--- src/rtl/fifo_wr_arbiter_pkg.sv ---
// Shared definitions for the FIFO write-side arbiter: FSM state encoding,
// beat counter width and a constant clog2 helper usable in parameter lists.
package fifo_wr_arbiter_pkg;

    typedef enum logic {
        ST_IDLE  = 1'b0,
        ST_BURST = 1'b1
    } arb_state_e;

    // Beat counter is a fixed 8 bits so any BURST in 1..255 fits without wrap.
    localparam int BEAT_W = 8;

    function automatic int clog2(input int value);
        int r;
        r = 0;
        while ((1 << r) < value) begin
            r++;
        end
        return r;
    endfunction

endpackage

--- src/rtl/fifo_wr_arbiter_rr_pick.sv ---
// Combinational round-robin picker: returns the first set request bit found
// when searching last+1, last+2, ... with wrap-around modulo N_REQ.
module rr_pick #(
    parameter int N_REQ = 4,
    parameter int TAG_W = 2
) (
    input  logic [N_REQ-1:0] req,
    input  logic [TAG_W-1:0] last,
    output logic [TAG_W-1:0] pick,
    output logic             any
);

    // cand[k] is the requester index examined at search position k.
    logic [TAG_W-1:0] cand [N_REQ];

    genvar gi;
    generate
        for (gi = 0; gi < N_REQ; gi++) begin : g_cand
            assign cand[gi] = TAG_W'((int'(last) + gi + 1) % N_REQ);
        end
    endgenerate

    // Scan candidates in rotating order; the earliest hit wins.
    always_comb begin
        pick = '0;
        any  = 1'b0;
        for (int k = 0; k < N_REQ; k++) begin
            if (!any && req[cand[k]]) begin
                any  = 1'b1;
                pick = cand[k];
            end
        end
    end

endmodule

--- src/rtl/fifo_wr_arbiter.sv ---
// Round-robin write-side arbiter sharing one FIFO write port among N_REQ
// producers. A grantee keeps the port for up to BURST words; every word is
// tagged with its producer index and staged in a one-entry output register
// that drives the FIFO write pins whenever the FIFO is not full.
module fifo_wr_arbiter
    import fifo_wr_arbiter_pkg::*;
#(
    parameter  int N_REQ      = 4,
    parameter  int DATA_WIDTH = 8,
    parameter  int BURST      = 4,
    localparam int TAG_W      = clog2(N_REQ)
) (
    input  logic                        clk,
    input  logic                        rst_n,
    input  logic [N_REQ-1:0]            req_valid,
    input  logic [N_REQ*DATA_WIDTH-1:0] req_data,
    output logic [N_REQ-1:0]            req_ready,
    output logic                        fifo_we,
    output logic [TAG_W+DATA_WIDTH-1:0] fifo_d,
    input  logic                        fifo_full,
    output logic [TAG_W-1:0]            grant_id,
    output logic                        busy
);

    localparam logic [BEAT_W-1:0] BURST_LEN = BEAT_W'(BURST);
    // Reset "last" to the top index so requester 0 is searched first.
    localparam logic [TAG_W-1:0]  LAST_RST  = TAG_W'(N_REQ - 1);

    generate
        if (DATA_WIDTH + TAG_W > 16) begin : g_width_check
            $error("fifo_wr_arbiter: DATA_WIDTH + TAG_W exceeds the 16-bit FIFO word");
        end
        if (N_REQ < 2 || N_REQ > 8) begin : g_nreq_check
            $error("fifo_wr_arbiter: N_REQ must be in 2..8");
        end
        if (BURST < 1 || BURST > 255) begin : g_burst_check
            $error("fifo_wr_arbiter: BURST must be in 1..255");
        end
    endgenerate

    arb_state_e                  state_q, state_d;
    logic [TAG_W-1:0]            grant_q, grant_d;
    logic [TAG_W-1:0]            last_q, last_d;
    logic [BEAT_W-1:0]           beat_cnt_q, beat_cnt_d;
    logic [BEAT_W-1:0]           beat_inc;
    logic                        out_vld_q, out_vld_d;
    logic [TAG_W+DATA_WIDTH-1:0] out_data_q, out_data_d;

    logic [TAG_W-1:0]            pick;
    logic                        pick_any;
    logic                        grant_ready;
    logic                        grant_valid;
    logic                        handshake;
    logic [DATA_WIDTH-1:0]       grant_word;

    rr_pick #(
        .N_REQ (N_REQ),
        .TAG_W (TAG_W)
    ) u_pick (
        .req  (req_valid),
        .last (last_q),
        .pick (pick),
        .any  (pick_any)
    );

    // State register plus beat counter and output stage; reset discards any held word.
    always_ff @(posedge clk or negedge rst_n) begin
        if (!rst_n) begin
            state_q    <= ST_IDLE;
            grant_q    <= '0;
            last_q     <= LAST_RST;
            beat_cnt_q <= '0;
            out_vld_q  <= 1'b0;
            out_data_q <= '0;
        end else begin
            state_q    <= state_d;
            grant_q    <= grant_d;
            last_q     <= last_d;
            beat_cnt_q <= beat_cnt_d;
            out_vld_q  <= out_vld_d;
            out_data_q <= out_data_d;
        end
    end

    // Next-state logic: pick a grantee in IDLE, count beats and detect burst end in BURST.
    always_comb begin
        state_d    = state_q;
        grant_d    = grant_q;
        last_d     = last_q;
        beat_cnt_d = beat_cnt_q;
        out_vld_d  = out_vld_q;
        out_data_d = out_data_q;
        beat_inc   = beat_cnt_q + BEAT_W'(1);

        case (state_q)
            ST_IDLE: begin
                if (pick_any) begin
                    state_d    = ST_BURST;
                    grant_d    = pick;
                    beat_cnt_d = '0;
                end
            end
            ST_BURST: begin
                if (handshake) begin
                    beat_cnt_d = beat_inc;
                    if (beat_inc == BURST_LEN) begin
                        state_d = ST_IDLE;
                        last_d  = grant_q;
                    end
                end else if (grant_ready && !grant_valid) begin
                    // Grantee had a free slot but offered nothing: it has dropped out.
                    state_d = ST_IDLE;
                    last_d  = grant_q;
                end
            end
            default: state_d = ST_IDLE;
        endcase

        // A fresh word refills the register even in the cycle the old one drains.
        if (handshake) begin
            out_vld_d  = 1'b1;
            out_data_d = {grant_q, grant_word};
        end else if (fifo_we) begin
            out_vld_d  = 1'b0;
        end
    end

    // Output decode: FIFO write pins, ready for the grantee only, status flags.
    always_comb begin
        fifo_we     = out_vld_q & ~fifo_full;
        grant_ready = (state_q == ST_BURST) & (~out_vld_q | fifo_we);
        req_ready   = '0;
        if (grant_ready) begin
            req_ready[grant_q] = 1'b1;
        end
        grant_valid = req_valid[grant_q];
        grant_word  = req_data[grant_q*DATA_WIDTH +: DATA_WIDTH];
        handshake   = grant_ready & grant_valid;
        fifo_d      = out_data_q;
        grant_id    = grant_q;
        busy        = (state_q == ST_BURST) | out_vld_q;
    end

endmodule

--- config.mk ---
export PLATFORM = asap7
export DESIGN_NAME = fifo_wr_arbiter
export DESIGN_NICKNAME = d
export VERILOG_FILES = /design/src/rtl/fifo_wr_arbiter_pkg.sv /design/src/rtl/fifo_wr_arbiter_rr_pick.sv /design/src/rtl/fifo_wr_arbiter.sv
export SDC_FILE = /design/constraint.sdc
export NUM_CORES = 1
export LEC_CHECK = 0
export BUFFER_PORTS_ARGS = -buffer_cell BUFx2_ASAP7_75t_R
export CAP_MARGIN = 40
export CELL_PAD_IN_SITES_DETAIL_PLACEMENT = 0
export CELL_PAD_IN_SITES_GLOBAL_PLACEMENT = 1
export CORE_ASPECT_RATIO = 1.25
export CORE_MARGIN = 1
export CORE_UTILIZATION = 42
export CORNER = WC
export DETAILED_ROUTE_END_ITERATION = 12
export PLACE_DENSITY_LB_ADDON = 0.1
export SYNTH_ARGS = -nofsm -noshare
export SYNTH_HDL_FRONTEND = slang
export SYNTH_SLANG_ARGS = --single-unit
--- constraint.sdc ---
# times in ps, capacitances in fF
create_clock -name clk -period 440 [get_ports clk]
set_input_delay 44 -clock clk [delete_from_list [all_inputs] [get_ports clk]]
set_output_delay 44 -clock clk [all_outputs]
set_load 1 [all_outputs]
==> results, run 1 <==
- The TritonCTS buffer count is 3.
- The via-per-instance ratio is 6.35.
- For the worst setup path, the data required time is 396 ps.
- The setup slack of the critical path after layout is 16.1 ps.
- The detailed router placed 2,349 vias in this run.
- The setup-violating endpoint count in the final report is 0.
- The number of buffers added on ports is 56.
- Counting flops and latches in the post-synthesis netlist gives 24.
- The congestion estimate from routability-driven global placement came to 0.522.
- The post-detailed-routing wire length is 639 um.
- The dominant cell type by area after synthesis is DFFASRHQNx1.
- The power per standard cell area is 10,100 nW/um^2.
- Of the cells placed in the final design, the portion with a size suffix greater than 1 is 38.5%.
- The achievable frequency is 2.36 GHz.
- Adding up every negative setup slack in the final design gives 0 ps.
- The count of pins on the block boundary is 57.
- Across every metal layer, demand over resource in global routing totals 7.80%.
- The number of slew-limit violations in the final report is 0.
- The combined area of all synthesized cells is 27.9 um^2.
- The post-synthesis area per instance is 0.129 um^2.
- Dividing the detail-routed wire length by the instance count gives 1.73 um.
- The wire length of the first global-routing pass is 1.04 mm.
- The maximum single-stage delay on the critical path is 113 ps.
- The die is 9.29 um wide.
- The portion of synthesized cell area occupied by the leading cell type is 32.6%.
- Measured against its own limit, the worst slew margin works out to 46.9%.
- The via count of the first global-routing pass was 2,253.
- The detailed router finished its first iteration with 25 violations.
- Detailed routing placed a total of 326 um of wire on M3.
- The cell area after layout is 35.4 um^2.
- The slowest stage of the critical path belongs to the cell DFFASRHQNx1.
- CTS built an H-tree with a depth of 1.
- The worst clock skew on the final layout is 7.21 ps.
- The leading cell type by number of instances after synthesis is INVx1.
- The area used by multi-input combinational logic is 15.0 um^2.
- The transition time of the tightest slew-check pin is 170 ps.
- After synthesis, the most frequently instantiated cells are INVx1, DFFASRHQNx1, NAND2x1.
- For this run, the number of standard cells in the final layout without fillers is 370.
- Once placement completed, the tool counted placed cells totaling 359.
- The time the final worst path needs with I/O delays and setup is 424 ps.
- Summing the sequential cell areas from Yosys gives 32.6% of the chip area.
- The number of hold-slack violations in the final timing report came to 0.
- The number of violations of the max-capacitance limit is 0.
- Among all flip-flop cells after synthesis, the most frequent one is DFFASRHQNx1.
- The startpoint class of the critical path is a flop.
- Counting along the longest clock path gives a buffer depth of 2.
- Once the floorplan was initialized, standard cells occupied 43.3% of the core.
- In this run the static leakage power is 323 nW.
- The buffer type at the clock tree root is BUFx2.
- Setup repair after global routing could not meet its margin everywhere.
- Among the stages of the critical path, the cell type that occurs most often is BUFx3.
- The uppermost layer routed is M5.
- The flow ran to the end, and the final reports show no timing, DRC or antenna violations.
- The filler cells instantiated in the layout total 416.
- For this run, the number of Yosys warnings is 1.
- STA classifies the critical path endpoint as an output port.
- The clock sink count is 24.
- The floorplan step defined a die boundary enclosing 103 um^2.
- The worst hold path class is in -> async.
- Sorting the synthesized cells by area gives the leading types as DFFASRHQNx1, AO211x2, INVx1.
- Summed over all nets, the half-perimeter wirelength after detailed placement is 480 um.
- In the routed design, unresolved DRC markers number 0.
- The class of the most critical setup path is reg -> out.
- The remaining antenna violation count is 0.
- The sum of overflow across all layers after global routing is 0.
- After clock tree synthesis, the clock-pin slew on the worst setup and hold paths is 63 ps.
- The M2 routed wirelength after detailed routing is 222 um.
- Total power for the finished layout comes to 0.000356 W.
- At the placement stage, the worst setup path has a slack of 24.0 ps.
- Dividing the final minimum period by the clock period gives 96.3%.
- The critical path data arrival time is 380 ps.
- The diode insertion count for antenna repair is 0.
- Entering global routing, the biggest net connects 36 pins.
- TritonCTS built the clock tree.
- The clock reaches the later pin of the worst-skew pair after 74 ps.
- For this run, the detailed router's first-pass iteration total came to 4.
- From synthesis to final layout, the design area changed by 26.9%.
- The share of synthesized flip-flops with an asynchronous set or reset is 100%.
- The net count of the finished layout is 344.
- The core outline area is 64.5 um^2.
- After detailed routing, the M4 layer carries 67 um of wire.
- The post-synthesis cell count is 216.
- The footprint of the flip-flops and latches is 9.10 um^2.
- The critical path goes through BUFx3 -> AOI21x1 -> BUFx3 -> AND3x1 -> BUFx2.
- The peak ir drop on the vdd network is 2310 uV.
- The number of different library cells used by synthesis comes to 32.
- The chip height is 11.1 um.
- The initialized floorplan defines 33 standard-cell rows.
- The biggest fanout along the worst timing path is 15.
- Summing all placed instances gives a cell area of 34.4 um^2.
- The reg2reg setup slack is 27 ps.
## layout by cell type, fill, tap and decap left out, drive strengths merged, types with 2 or more instances in the layout
cell and instances:
AND2 2, AND3 6, AND4 8, AND5 10, AO21 5, AO211 9, AO221 3, AOI21 3
AOI211 3, BUF 81, DFFASRHQN 24, INV 47, NAND2 20, NAND3 2, NOR2 5, OA21 3
OA211 16, OAI21 8, OR2 2, OR3 5, OR4 6, OR5 8, TIEHI 24
## where the power goes
| group | switching (W) | leakage, nW | internal [W] |
|---|---|---|---|
| Sequential | 0.0000185 | 54.7 | 0.0000762 |
| Combinational | 0.000123 | 262 | 0.000112 |
| Clock | 0.0000153 | 6.13 | 0.0000115 |
| Total | 0.000156 | 323 | 0.000199 |
## path summary, 6_finish.rpt
path / end / start / cells after the start
setup / recovery: req_ready[2] / state_q / 5
setup reg to reg: beat_cnt_q[5] / grant_id[0] / 6
hold reg to reg: fifo_d[4] / fifo_d[4] / 1
hold / removal: fifo_d[1] / rst_n / 2
max in group asynchronous: last_q[0] / rst_n / 2
min in group clk: grant_id[0] / req_valid[2] / 4
## metrics by stage
step / hold WS, ps / util, %
floorplan: 1.16 / -
global placement: 82.9 / 53.4
detailed placement: 82.5 / 53.4
CTS: 8.79 / 54.9
global route: 7.25 / 54.9
finish: 6.51 / 54.9
## registers in the layout (all words and copies together), names as in the netlist
signal	flops
beat_cnt_q	8
fifo_d	10
grant_id	2
last_q	2
out_vld_q	1
state_q	1
## layer usage
layer	up-vias	track usage (%)
M3	127	16.2
M5	0	2.62
M1	922	-
M4	25	3.66
M7	-	0
M6	0	0
M2	1275	15.6
## worst max-delay path, delay by kind of cell, from the launching register on
family / cells / cell delay (ps)
buffers and inverters: 3 / 121
flip-flops: 1 / 113
AND/OR/NAND/NOR: 1 / 43
AO/OA/AOI/OAI: 1 / 26
## cell families (layout without fill, tap and decap cells)
logic type / Yosys count / in the layout / synth area share, %
and+or+nand+nor: 75 / 75 / 26.9
DFF: 24 / 24 / 32.6
other: 1 / 24 / 0.157
buffers and inverters: 63 / 128 / 13.7
AOI/OAI and AO/OA: 53 / 53 / 26.6
## layout make-up
| cell class | count | area share [%] |
|---|---|---|
| multi-input cells | 128 | 42.3 |
| flip-flops and latches | 24 | 25.7 |
| repair buffers | 77 | 16.5 |
| inverters | 47 | 6.01 |
| well taps | 66 | 5.44 |
| tie cells | 24 | 2.97 |
| clock buffers | 4 | 1.11 |
## repair_timing
item,CTS,global route
hold endpoints to repair,23,0
setup endpoints to repair,2,1
gates resized for setup,3,0
gates cloned,0,0
pin swaps,1,0
hold buffers,2,0
setup buffers,5,0
No activity file was read; power rests on OpenSTA's default activity.
==> run 2: changes to the inputs <==
--- a/config.mk
+++ b/config.mk
@@ -8,10 +8,10 @@
 export BUFFER_PORTS_ARGS = -buffer_cell BUFx2_ASAP7_75t_R
 export CAP_MARGIN = 40
 export CELL_PAD_IN_SITES_DETAIL_PLACEMENT = 0
-export CELL_PAD_IN_SITES_GLOBAL_PLACEMENT = 1
+export CELL_PAD_IN_SITES_GLOBAL_PLACEMENT = 2
 export CORE_ASPECT_RATIO = 1.25
 export CORE_MARGIN = 1
-export CORE_UTILIZATION = 42
+export CORE_UTILIZATION = 34
 export CORNER = WC
 export DETAILED_ROUTE_END_ITERATION = 12
 export PLACE_DENSITY_LB_ADDON = 0.1
==> run 2 against run 1 <==
Against the previous run: maximum frequency about the same; highest routed layer unchanged; largest power group unchanged; critical path type unchanged; critical endpoint is now req_ready[3]; largest cell class unchanged; hold slack improved by 0.60 ps; via count down 0.68%.
==> results, run 2 (synthesized netlist as in run 1, its figures left out) <==
- The run finished with clean final reports.
- The peak ir drop on the vdd network was 1810 uV (-22%).
- The standard-cell row count is 37 (+12%).
- The TritonCTS buffer count is 3 (unchanged).
- In the layout the commonest cells are BUFx2, INVx1, DFFASRHQNx1, TIEHIx1, NAND2x1.
- The via count of the routed design is 2,333 (-0.68%).
- The clock latency reported for the late side of the worst-skew pair came to 76 ps (+2 ps).
- The setup-violating endpoint count in the final report is 0 (unchanged).
- The time the final worst path needs with I/O delays and setup was 424 ps (-0.153 ps).
- The via-per-instance ratio is 6.04 (-4.8%).
- The number of iterations in the first detailed-routing pass was 3 (-1).
- The fraction of final layout cells with drive strength greater than 1 is 40.4% (+1.9 points).
- The number of DRC markers after the initial detailed-route iteration is 44 (+76%).
- The worst hold path class is in -> async.
- The number of levels in the clock H-tree is 1 (unchanged).
- The routed wire length per instance is 1.78 um (+2.9%).
- The class of the most critical setup path is reg -> out.
- The number of hold-slack violations in the final timing report is 0 (unchanged).
- The TritonCTS clock tree is done.
- The startpoint of the most critical setup path is out_vld_q.
- The chip height was 12.1 um (+9.1%).
- The worst clock skew on the final layout was 7.39 ps (+0.186 ps).
- The number of slew-limit violations in the final report is 0 (unchanged).
- The remaining antenna violation count came to 0 (unchanged).
- The estimated wirelength of the detail-placed design is 516 um (+7.5%).
- The net count of the finished layout was 352 (+2.3%).
- The headroom to the max-slew limit is 44.3% (-2.6 points).
- The total instance count after detailed placement was 370 (+3.1%).
- In this run the critical register-to-register path is launched from grant_id[0].
- The number of buffers added on ports is 56 (unchanged).
- The area of the die is 123 um^2 (+19%).
- The leading cell type in the layout, fill and taps excluded is BUFx2.
- The cell leakage power was 330 nW (+2.3%).
- The startpoint class of the critical path is a flop.
- Setup repair after global routing left no endpoint under its margin.
- The clock transition at the register clock pins on the worst setup and hold paths after CTS came to 70 ps (+7 ps).
- The critical path data arrival time is 380 ps (about the same).
- The footprint of the flip-flops and latches is 9.10 um^2 (unchanged).
- The biggest fanout along the worst timing path is 9 (-6).
- The core outline area was 80.4 um^2 (+25%).
- The number of fillers in the final layout came to 469 (+13%).
- The buffer type at the clock tree root is BUFx2.
- The clock tree buffer depth is 2 (unchanged).
- The number of violations of the max-capacitance limit is 0 (unchanged).
- The transition time of the tightest slew-check pin is 178 ps (+8.19 ps).
- The number of flip-flops under the largest register name is 10 (unchanged).
- The count of pins on the block boundary came to 57 (unchanged).
- The sum of overflow across all layers after global routing is 0 (unchanged).
- The initial cell density of the core was 34.7% (-8.6 points).
- The power per standard cell area is 10,100 nW/um^2 (+0.30%).
- The post-detailed-routing wire length was 686 um (+7.4%).
- The wire length of the first global-routing pass is 1.13 mm (+8.2%).
- The required time reported for the critical path endpoint came to 396 ps (about the same).
- The routability congestion estimate is 0.533 (+2.1%).
- The via count of the first global-routing pass is 2,334 (+3.6%).
- The remaining design rule violation count is 0 (unchanged).
- The achievable frequency is 2.36 GHz (about the same).
- The type of destination of the critical path is an output port.
- The area used by multi-input combinational logic is 15.0 um^2 (unchanged).
- The share of the clock period used by the worst path is 96.3% (about the same).
- The overall die width is 10.1 um (+8.8%).
- The area growth from synthesis to final layout is 29.8%.
- The count of placed standard cells in the final layout, fillers left out was 386 (+4.3%).
- The clock sink count is 24 (unchanged).
- The total global routing track utilization is 7.16% (-0.64 points).
- The pin count of the biggest net entering global routing was 25 (-31%).
- The setup TNS is 0 ps (unchanged).
- The diode insertion count for antenna repair is 0 (unchanged).
-- run 2: changes by cell type in the layout (fill, tap and decap cells not counted), sizes merged --
cell,change
BUF,+8
-- run 2: final cells by class --
cell class / instances / share of cell area [%]
clock buffers: 4 / 1.09
inverters: 47 / 5.92
multi-input cells: 128 / 41.3
flip-flops and latches: 24 / 25.1
well taps: 74 / 5.96
tie cells: 24 / 2.90
repair buffers: 85 / 17.7
-- run 2: repair_timing --
| item | 4_1_cts | 5_1_grt |
|---|---|---|
| hold buffers | 2 | 0 |
| endpoints found under the hold margin | 23 | 0 |
| setup buffers | 2 | 8 |
| pin swaps | 0 | 1 |
| setup endpoints to repair | 2 | 2 |
| gates resized for setup | 3 | 2 |
-- run 2: worst paths after layout --
| path | endpoint | slack, ps | cells past startpoint |
|---|---|---|---|
| setup / recovery | req_ready[3] | 16 | 6 |
| hold / removal | fifo_d[1] | 7 | 2 |
| setup reg to reg | beat_cnt_q[2] | 26 | 6 |
| hold reg to reg | fifo_d[1] | 81 | 1 |
| max in group asynchronous | last_q[1] | 341 | 2 |
| min in group clk | grant_id[0] | 13 | 4 |
-- run 2: routing by layer --
metal,vias to the layer above,track usage (%),wire [um]
M1,938,-,-
M2,1255,14.1,244
M3,109,15.9,373
M4,31,2.19,39
M5,0,2.40,28
M6,0,0,0
M7,-,0,0
-- run 2: power breakdown --
| part | total [W] | switching, W | leakage (nW) | internal [W] |
|---|---|---|---|---|
| sequential | 0.0000959 | 0.0000197 | 54.7 | 0.0000762 |
| combinational | 0.000241 | 0.000124 | 269 | 0.000117 |
| clock | 0.0000281 | 0.0000166 | 6.13 | 0.0000115 |
| total | 0.000365 | 0.000160 | 330 | 0.000205 |
-- run 2: critical path, stage by stage (launching register included) --
cell,delay [ps]
DFFASRHQNx1,109
INVx2,22
AO21x2,49
BUFx6f,35
OR3x1,46
INVx1,14
BUFx2,27
-- run 2: metrics by stage --
stage                     util [%]  total power, W  hold slack, ps  cell area [um^2]  worst slack, ps
after floorplan                  -        0.000280            1.16              28.9             36.8
after global placement        43.3        0.000326            82.4              34.8             35.9
after detailed placement      43.3        0.000326            83.2              34.8             28.8
after CTS                     44.3        0.000359            9.73              35.6             2.82
after global routing          45.1        0.000385            12.1              36.2             1.16
final                         45.1        0.000365            7.11              36.2             16.2
==> run 3: changes to the inputs <==
--- a/config.mk
+++ b/config.mk
@@ -11,10 +11,12 @@
 export CELL_PAD_IN_SITES_GLOBAL_PLACEMENT = 2
 export CORE_ASPECT_RATIO = 1.25
 export CORE_MARGIN = 1
-export CORE_UTILIZATION = 34
+export CORE_UTILIZATION = 33
 export CORNER = WC
 export DETAILED_ROUTE_END_ITERATION = 12
 export PLACE_DENSITY_LB_ADDON = 0.1
 export SYNTH_ARGS = -nofsm -noshare
 export SYNTH_HDL_FRONTEND = slang
+export SYNTH_HIERARCHICAL = 1
+export SYNTH_MINIMUM_KEEP_SIZE = 0
 export SYNTH_SLANG_ARGS = --single-unit
==> run 3 against run 2 <==
Against the previous run: via count decreased by 14%; synthesized cell count decreased by 10%; wire length decreased by 19%; clock power decreased by 20%; first-iteration DRC count decreased by 66%; worst setup slack improved by 2.2 ps; cell count decreased by 9.3%; area after synthesis decreased by 12%; hold slack improved by 1.3 ps; clock skew increased by 0.59 ps.
==> results, run 3 <==
- The number of flip-flops under the largest register name is 10 (unchanged).
- The instance area at placement was 31.2 um^2 (-10%).
- The number of DRC markers after the initial detailed-route iteration was 15 (-66%).
- The total length of routed M3 wires was 254 um (-32%).
- The number of violations of the max-capacitance limit was 0 (unchanged).
- The via count of the routed design came to 2,008 (-14%).
- The core outline area is 72.5 um^2 (-9.8%).
- The clock transition at the register clock pins on the worst setup and hold paths after CTS came to 68 ps (-2 ps).
- The number of iterations in the first detailed-routing pass is 4 (+1).
- The post-synthesis register bit count is 24 (unchanged).
- The path class of the tightest hold or removal check is in -> async.
- The sum of overflow across all layers after global routing is 0 (unchanged).
- The startpoint of the most critical setup path is grant_id[1].
- For this run, the leading register cell type out of synthesis is DFFASRHQNx1.
- The routed length on M4 is 33 um (-15%).
- The number of buffers added on ports is 56 (unchanged).
- STA classifies the critical path endpoint as a flop.
- The reg2reg setup slack is 18 ps (-7 ps).
- The M2 routed wirelength after detailed routing came to 214 um (-12%).
- The post-placement worst setup slack is 17.1 ps (-11.7 ps).
- The clock tree buffer depth is 2 (unchanged).
- The diode insertion count for antenna repair is 0 (unchanged).
- The via count of the first global-routing pass is 1,971 (-16%).
- The transition time of the tightest slew-check pin is 169 ps (-8.78 ps).
- The time the final worst path needs with I/O delays and setup is 422 ps (-2.21 ps).
- The peak ir drop on the vdd network is 2140 uV (+18%).
- The remaining antenna violation count is 0 (unchanged).
- The number of hold-slack violations in the final timing report came to 0 (unchanged).
- The number of levels in the clock H-tree is 1 (unchanged).
- The TritonCTS buffer count is 3 (unchanged).
- Leaving out fill and tap cells, the most frequent cells in the layout are BUFx2, AO21x1, DFFASRHQNx1, TIEHIx1, INVx1.
- The overall die width is 9.73 um (-3.7%).
- The post-synthesis area per instance came to 0.127 um^2 (-1.7%).
- The clock sink count was 24 (unchanged).
- The area used by multi-input combinational logic was 12.9 um^2 (-14%).
- The combined area of all synthesized cells was 24.6 um^2 (-12%).
- The post-detailed-routing wire length was 554 um (-19%).
- TritonCTS built the clock tree.
- The footprint of the flip-flops and latches is 9.10 um^2 (unchanged).
- The post-synthesis cell count is 194 (-10%).
- The endpoint identified for the worst register-to-register timing path is beat_cnt_q[7].
- The number of fillers in the final layout is 448 (-4.5%).
- The remaining design rule violation count was 0 (unchanged).
- The setup-violating endpoint count in the final report is 0 (unchanged).
- The power per standard cell area came to 10,200 nW/um^2 (+0.64%).
- The wire length of the first global-routing pass was 901 um (-20%).
- The leading cell type in the layout, fill and taps excluded is BUFx2.
- The initial cell density of the core was 34.0% (-0.71 points).
- The setup TNS is 0 ps (unchanged).
- The routed wire length per instance came to 1.58 um (-11%).
- Among all cell types in the netlist, the one instantiated most often is AO21x1.
- Setup repair after global routing could not meet its margin everywhere.
- The standard-cell row count is 35 (-5.4%).
- From synthesis to final layout, the design area changed by 29.2%.
- The run finished with clean final reports.
- Ranked by instance count, the synthesized netlist is headed by AO21x1, DFFASRHQNx1, INVx1.
- The number of warnings printed during yosys synthesis came to 33 (+32).
- The biggest fanout along the worst timing path came to 17 (+8).
- The estimated wirelength of the detail-placed design is 447 um (-13%).
- The fraction of final layout cells with drive strength greater than 1 came to 49.3% (+8.9 points).
- The routability congestion estimate was 0.515 (-3.4%).
- The count of unique library cells instantiated by Yosys is 29 (-9.4%).
- The count of pins on the block boundary was 57 (unchanged).
- By area the synthesized netlist is led by DFFASRHQNx1, AO21x1, OA211x2.
- The number of slew-limit violations in the final report was 0 (unchanged).
- The pin count of the biggest net entering global routing came to 25 (unchanged).
- The headroom to the max-slew limit is 47.1% (+2.7 points).
- The cell area after layout was 31.8 um^2 (-12%).
- The sequential cell area fraction in the yosys report is 36.9% (+4.3 points).
- The number of cells traversed by the worst register-to-register path came to 7 (+1).
- The required time reported for the critical path endpoint is 489 ps (+93 ps).
- The total global routing track utilization came to 6.08% (-1.1 points).
- The worst clock skew on the final layout is 7.99 ps (+0.592 ps).
- The buffer type at the clock tree root is BUFx2.
- The synthesized design spends more area on one cell type than any other, namely DFFASRHQNx1.
- The cell leakage power is 312 nW (-5.6%).
- The via-per-instance ratio was 5.74 (-5.1%).
- STA classifies the critical path startpoint as a flop.
- The share of synthesized flip-flops with an asynchronous set or reset is 100% (unchanged).
- The class of the most critical setup path is reg -> reg.
- The launching point of the worst reg2reg path is grant_id[1].
- The area of the die is 113 um^2 (-7.4%).
- The achievable frequency is 2.37 GHz (+0.52%).
- The share of the clock period used by the worst path is 95.8% (-0.50 points).
- The clock latency reported for the late side of the worst-skew pair is 74 ps (about the same).
- The critical path data arrival time is 471 ps (+91 ps).
- The net count of the finished layout is 320 (-9.1%).
- The setup slack of the critical path after layout is 18.5 ps (+2.21 ps).
- The endpoint of the most critical setup path is beat_cnt_q[7].
- The chip height was 11.7 um (-3.9%).
- The portion of synthesized cell area occupied by the leading cell type is 36.9% (+4.3 points).
-- run 3: metrics by stage --
stage,util (%),cells,power [W],hold slack [ps]
finish,43.9,350,0.000323,8.41
global route,43.9,350,0.000340,8.75
CTS,43.8,350,0.000325,8.84
detailed placement,43.1,343,0.000301,81.9
global placement,43.1,343,0.000301,81.5
floorplan,-,217,0.000270,1.16
-- run 3: routing by layer --
layer  track usage, %  up-vias  share of wire, %
M7                  0        -                 0
M6                  0        0                 0
M5               3.82        2               9.2
M4               1.58       42               6.0
M3               11.6       98                46
M2               12.9     1060                39
M1                  -      806                 -
-- run 3: final cells by class --
cell class                 count  area share, %
multi-input combinational    130           40.4
sequential                    24           28.6
timing repair buffer          72           16.5
tap                           70           6.41
inverter                      26           3.85
tie                           24           3.30
clock buffer                   3          0.687
clock inverter                 1          0.229
-- run 3: worst min-delay path by stage --
stage | endpoint | slack (ps) | cells after the start
6_report | beat_cnt_q[6] | 8 | 2
5_1_grt | grant_id[1] | 9 | 2
4_1_cts | beat_cnt_q[5] | 9 | 2
3_5_place_dp | beat_cnt_q[5] | 82 | 1
3_3_place_gp | beat_cnt_q[5] | 82 | 1
2_1_floorplan | last_q[0] | 1 | 0
-- run 3: worst max-delay path, cell delays in order, from the launching register on --
cell and delay [ps]:
DFFASRHQNx1 102, BUFx2 46, NAND2x1 17, OA211x2 55, BUFx2 43, NOR3x2 56, AO21x1 44, OA21x2 31
-- run 3: logic make-up (layout without fill, tap and decap cells) --
kind of cell           count (synthesis)  count (layout)  synth area share (%)
flip-flops                            24              24                  36.9
AND/OR/NAND/NOR                       55              55                  20.8
other                                  1              24                 0.178
AO/OA/AOI/OAI                         75              75                  31.3
buffers and inverters                 39             102                  10.8
-- run 3: repair_timing --
action / in CTS / in global routing
gates cloned: 0 / 0
hold buffers: 2 / 0
resized for setup: 1 / 4
endpoints found under the hold margin: 23 / 0
endpoints found under the setup margin: 1 / 7
pin swaps: 0 / 0
setup buffers: 1 / 0
-- run 3: power by group --
| part | leakage [nW] | total, W | internal, W | switching, W |
|---|---|---|---|---|
| Combinational | 254 | 0.000216 | 0.000113 | 0.000103 |
| Sequential | 53.6 | 0.0000847 | 0.0000746 | 0.0000100 |
| Clock | 3.89 | 0.0000224 | 0.00000638 | 0.0000161 |
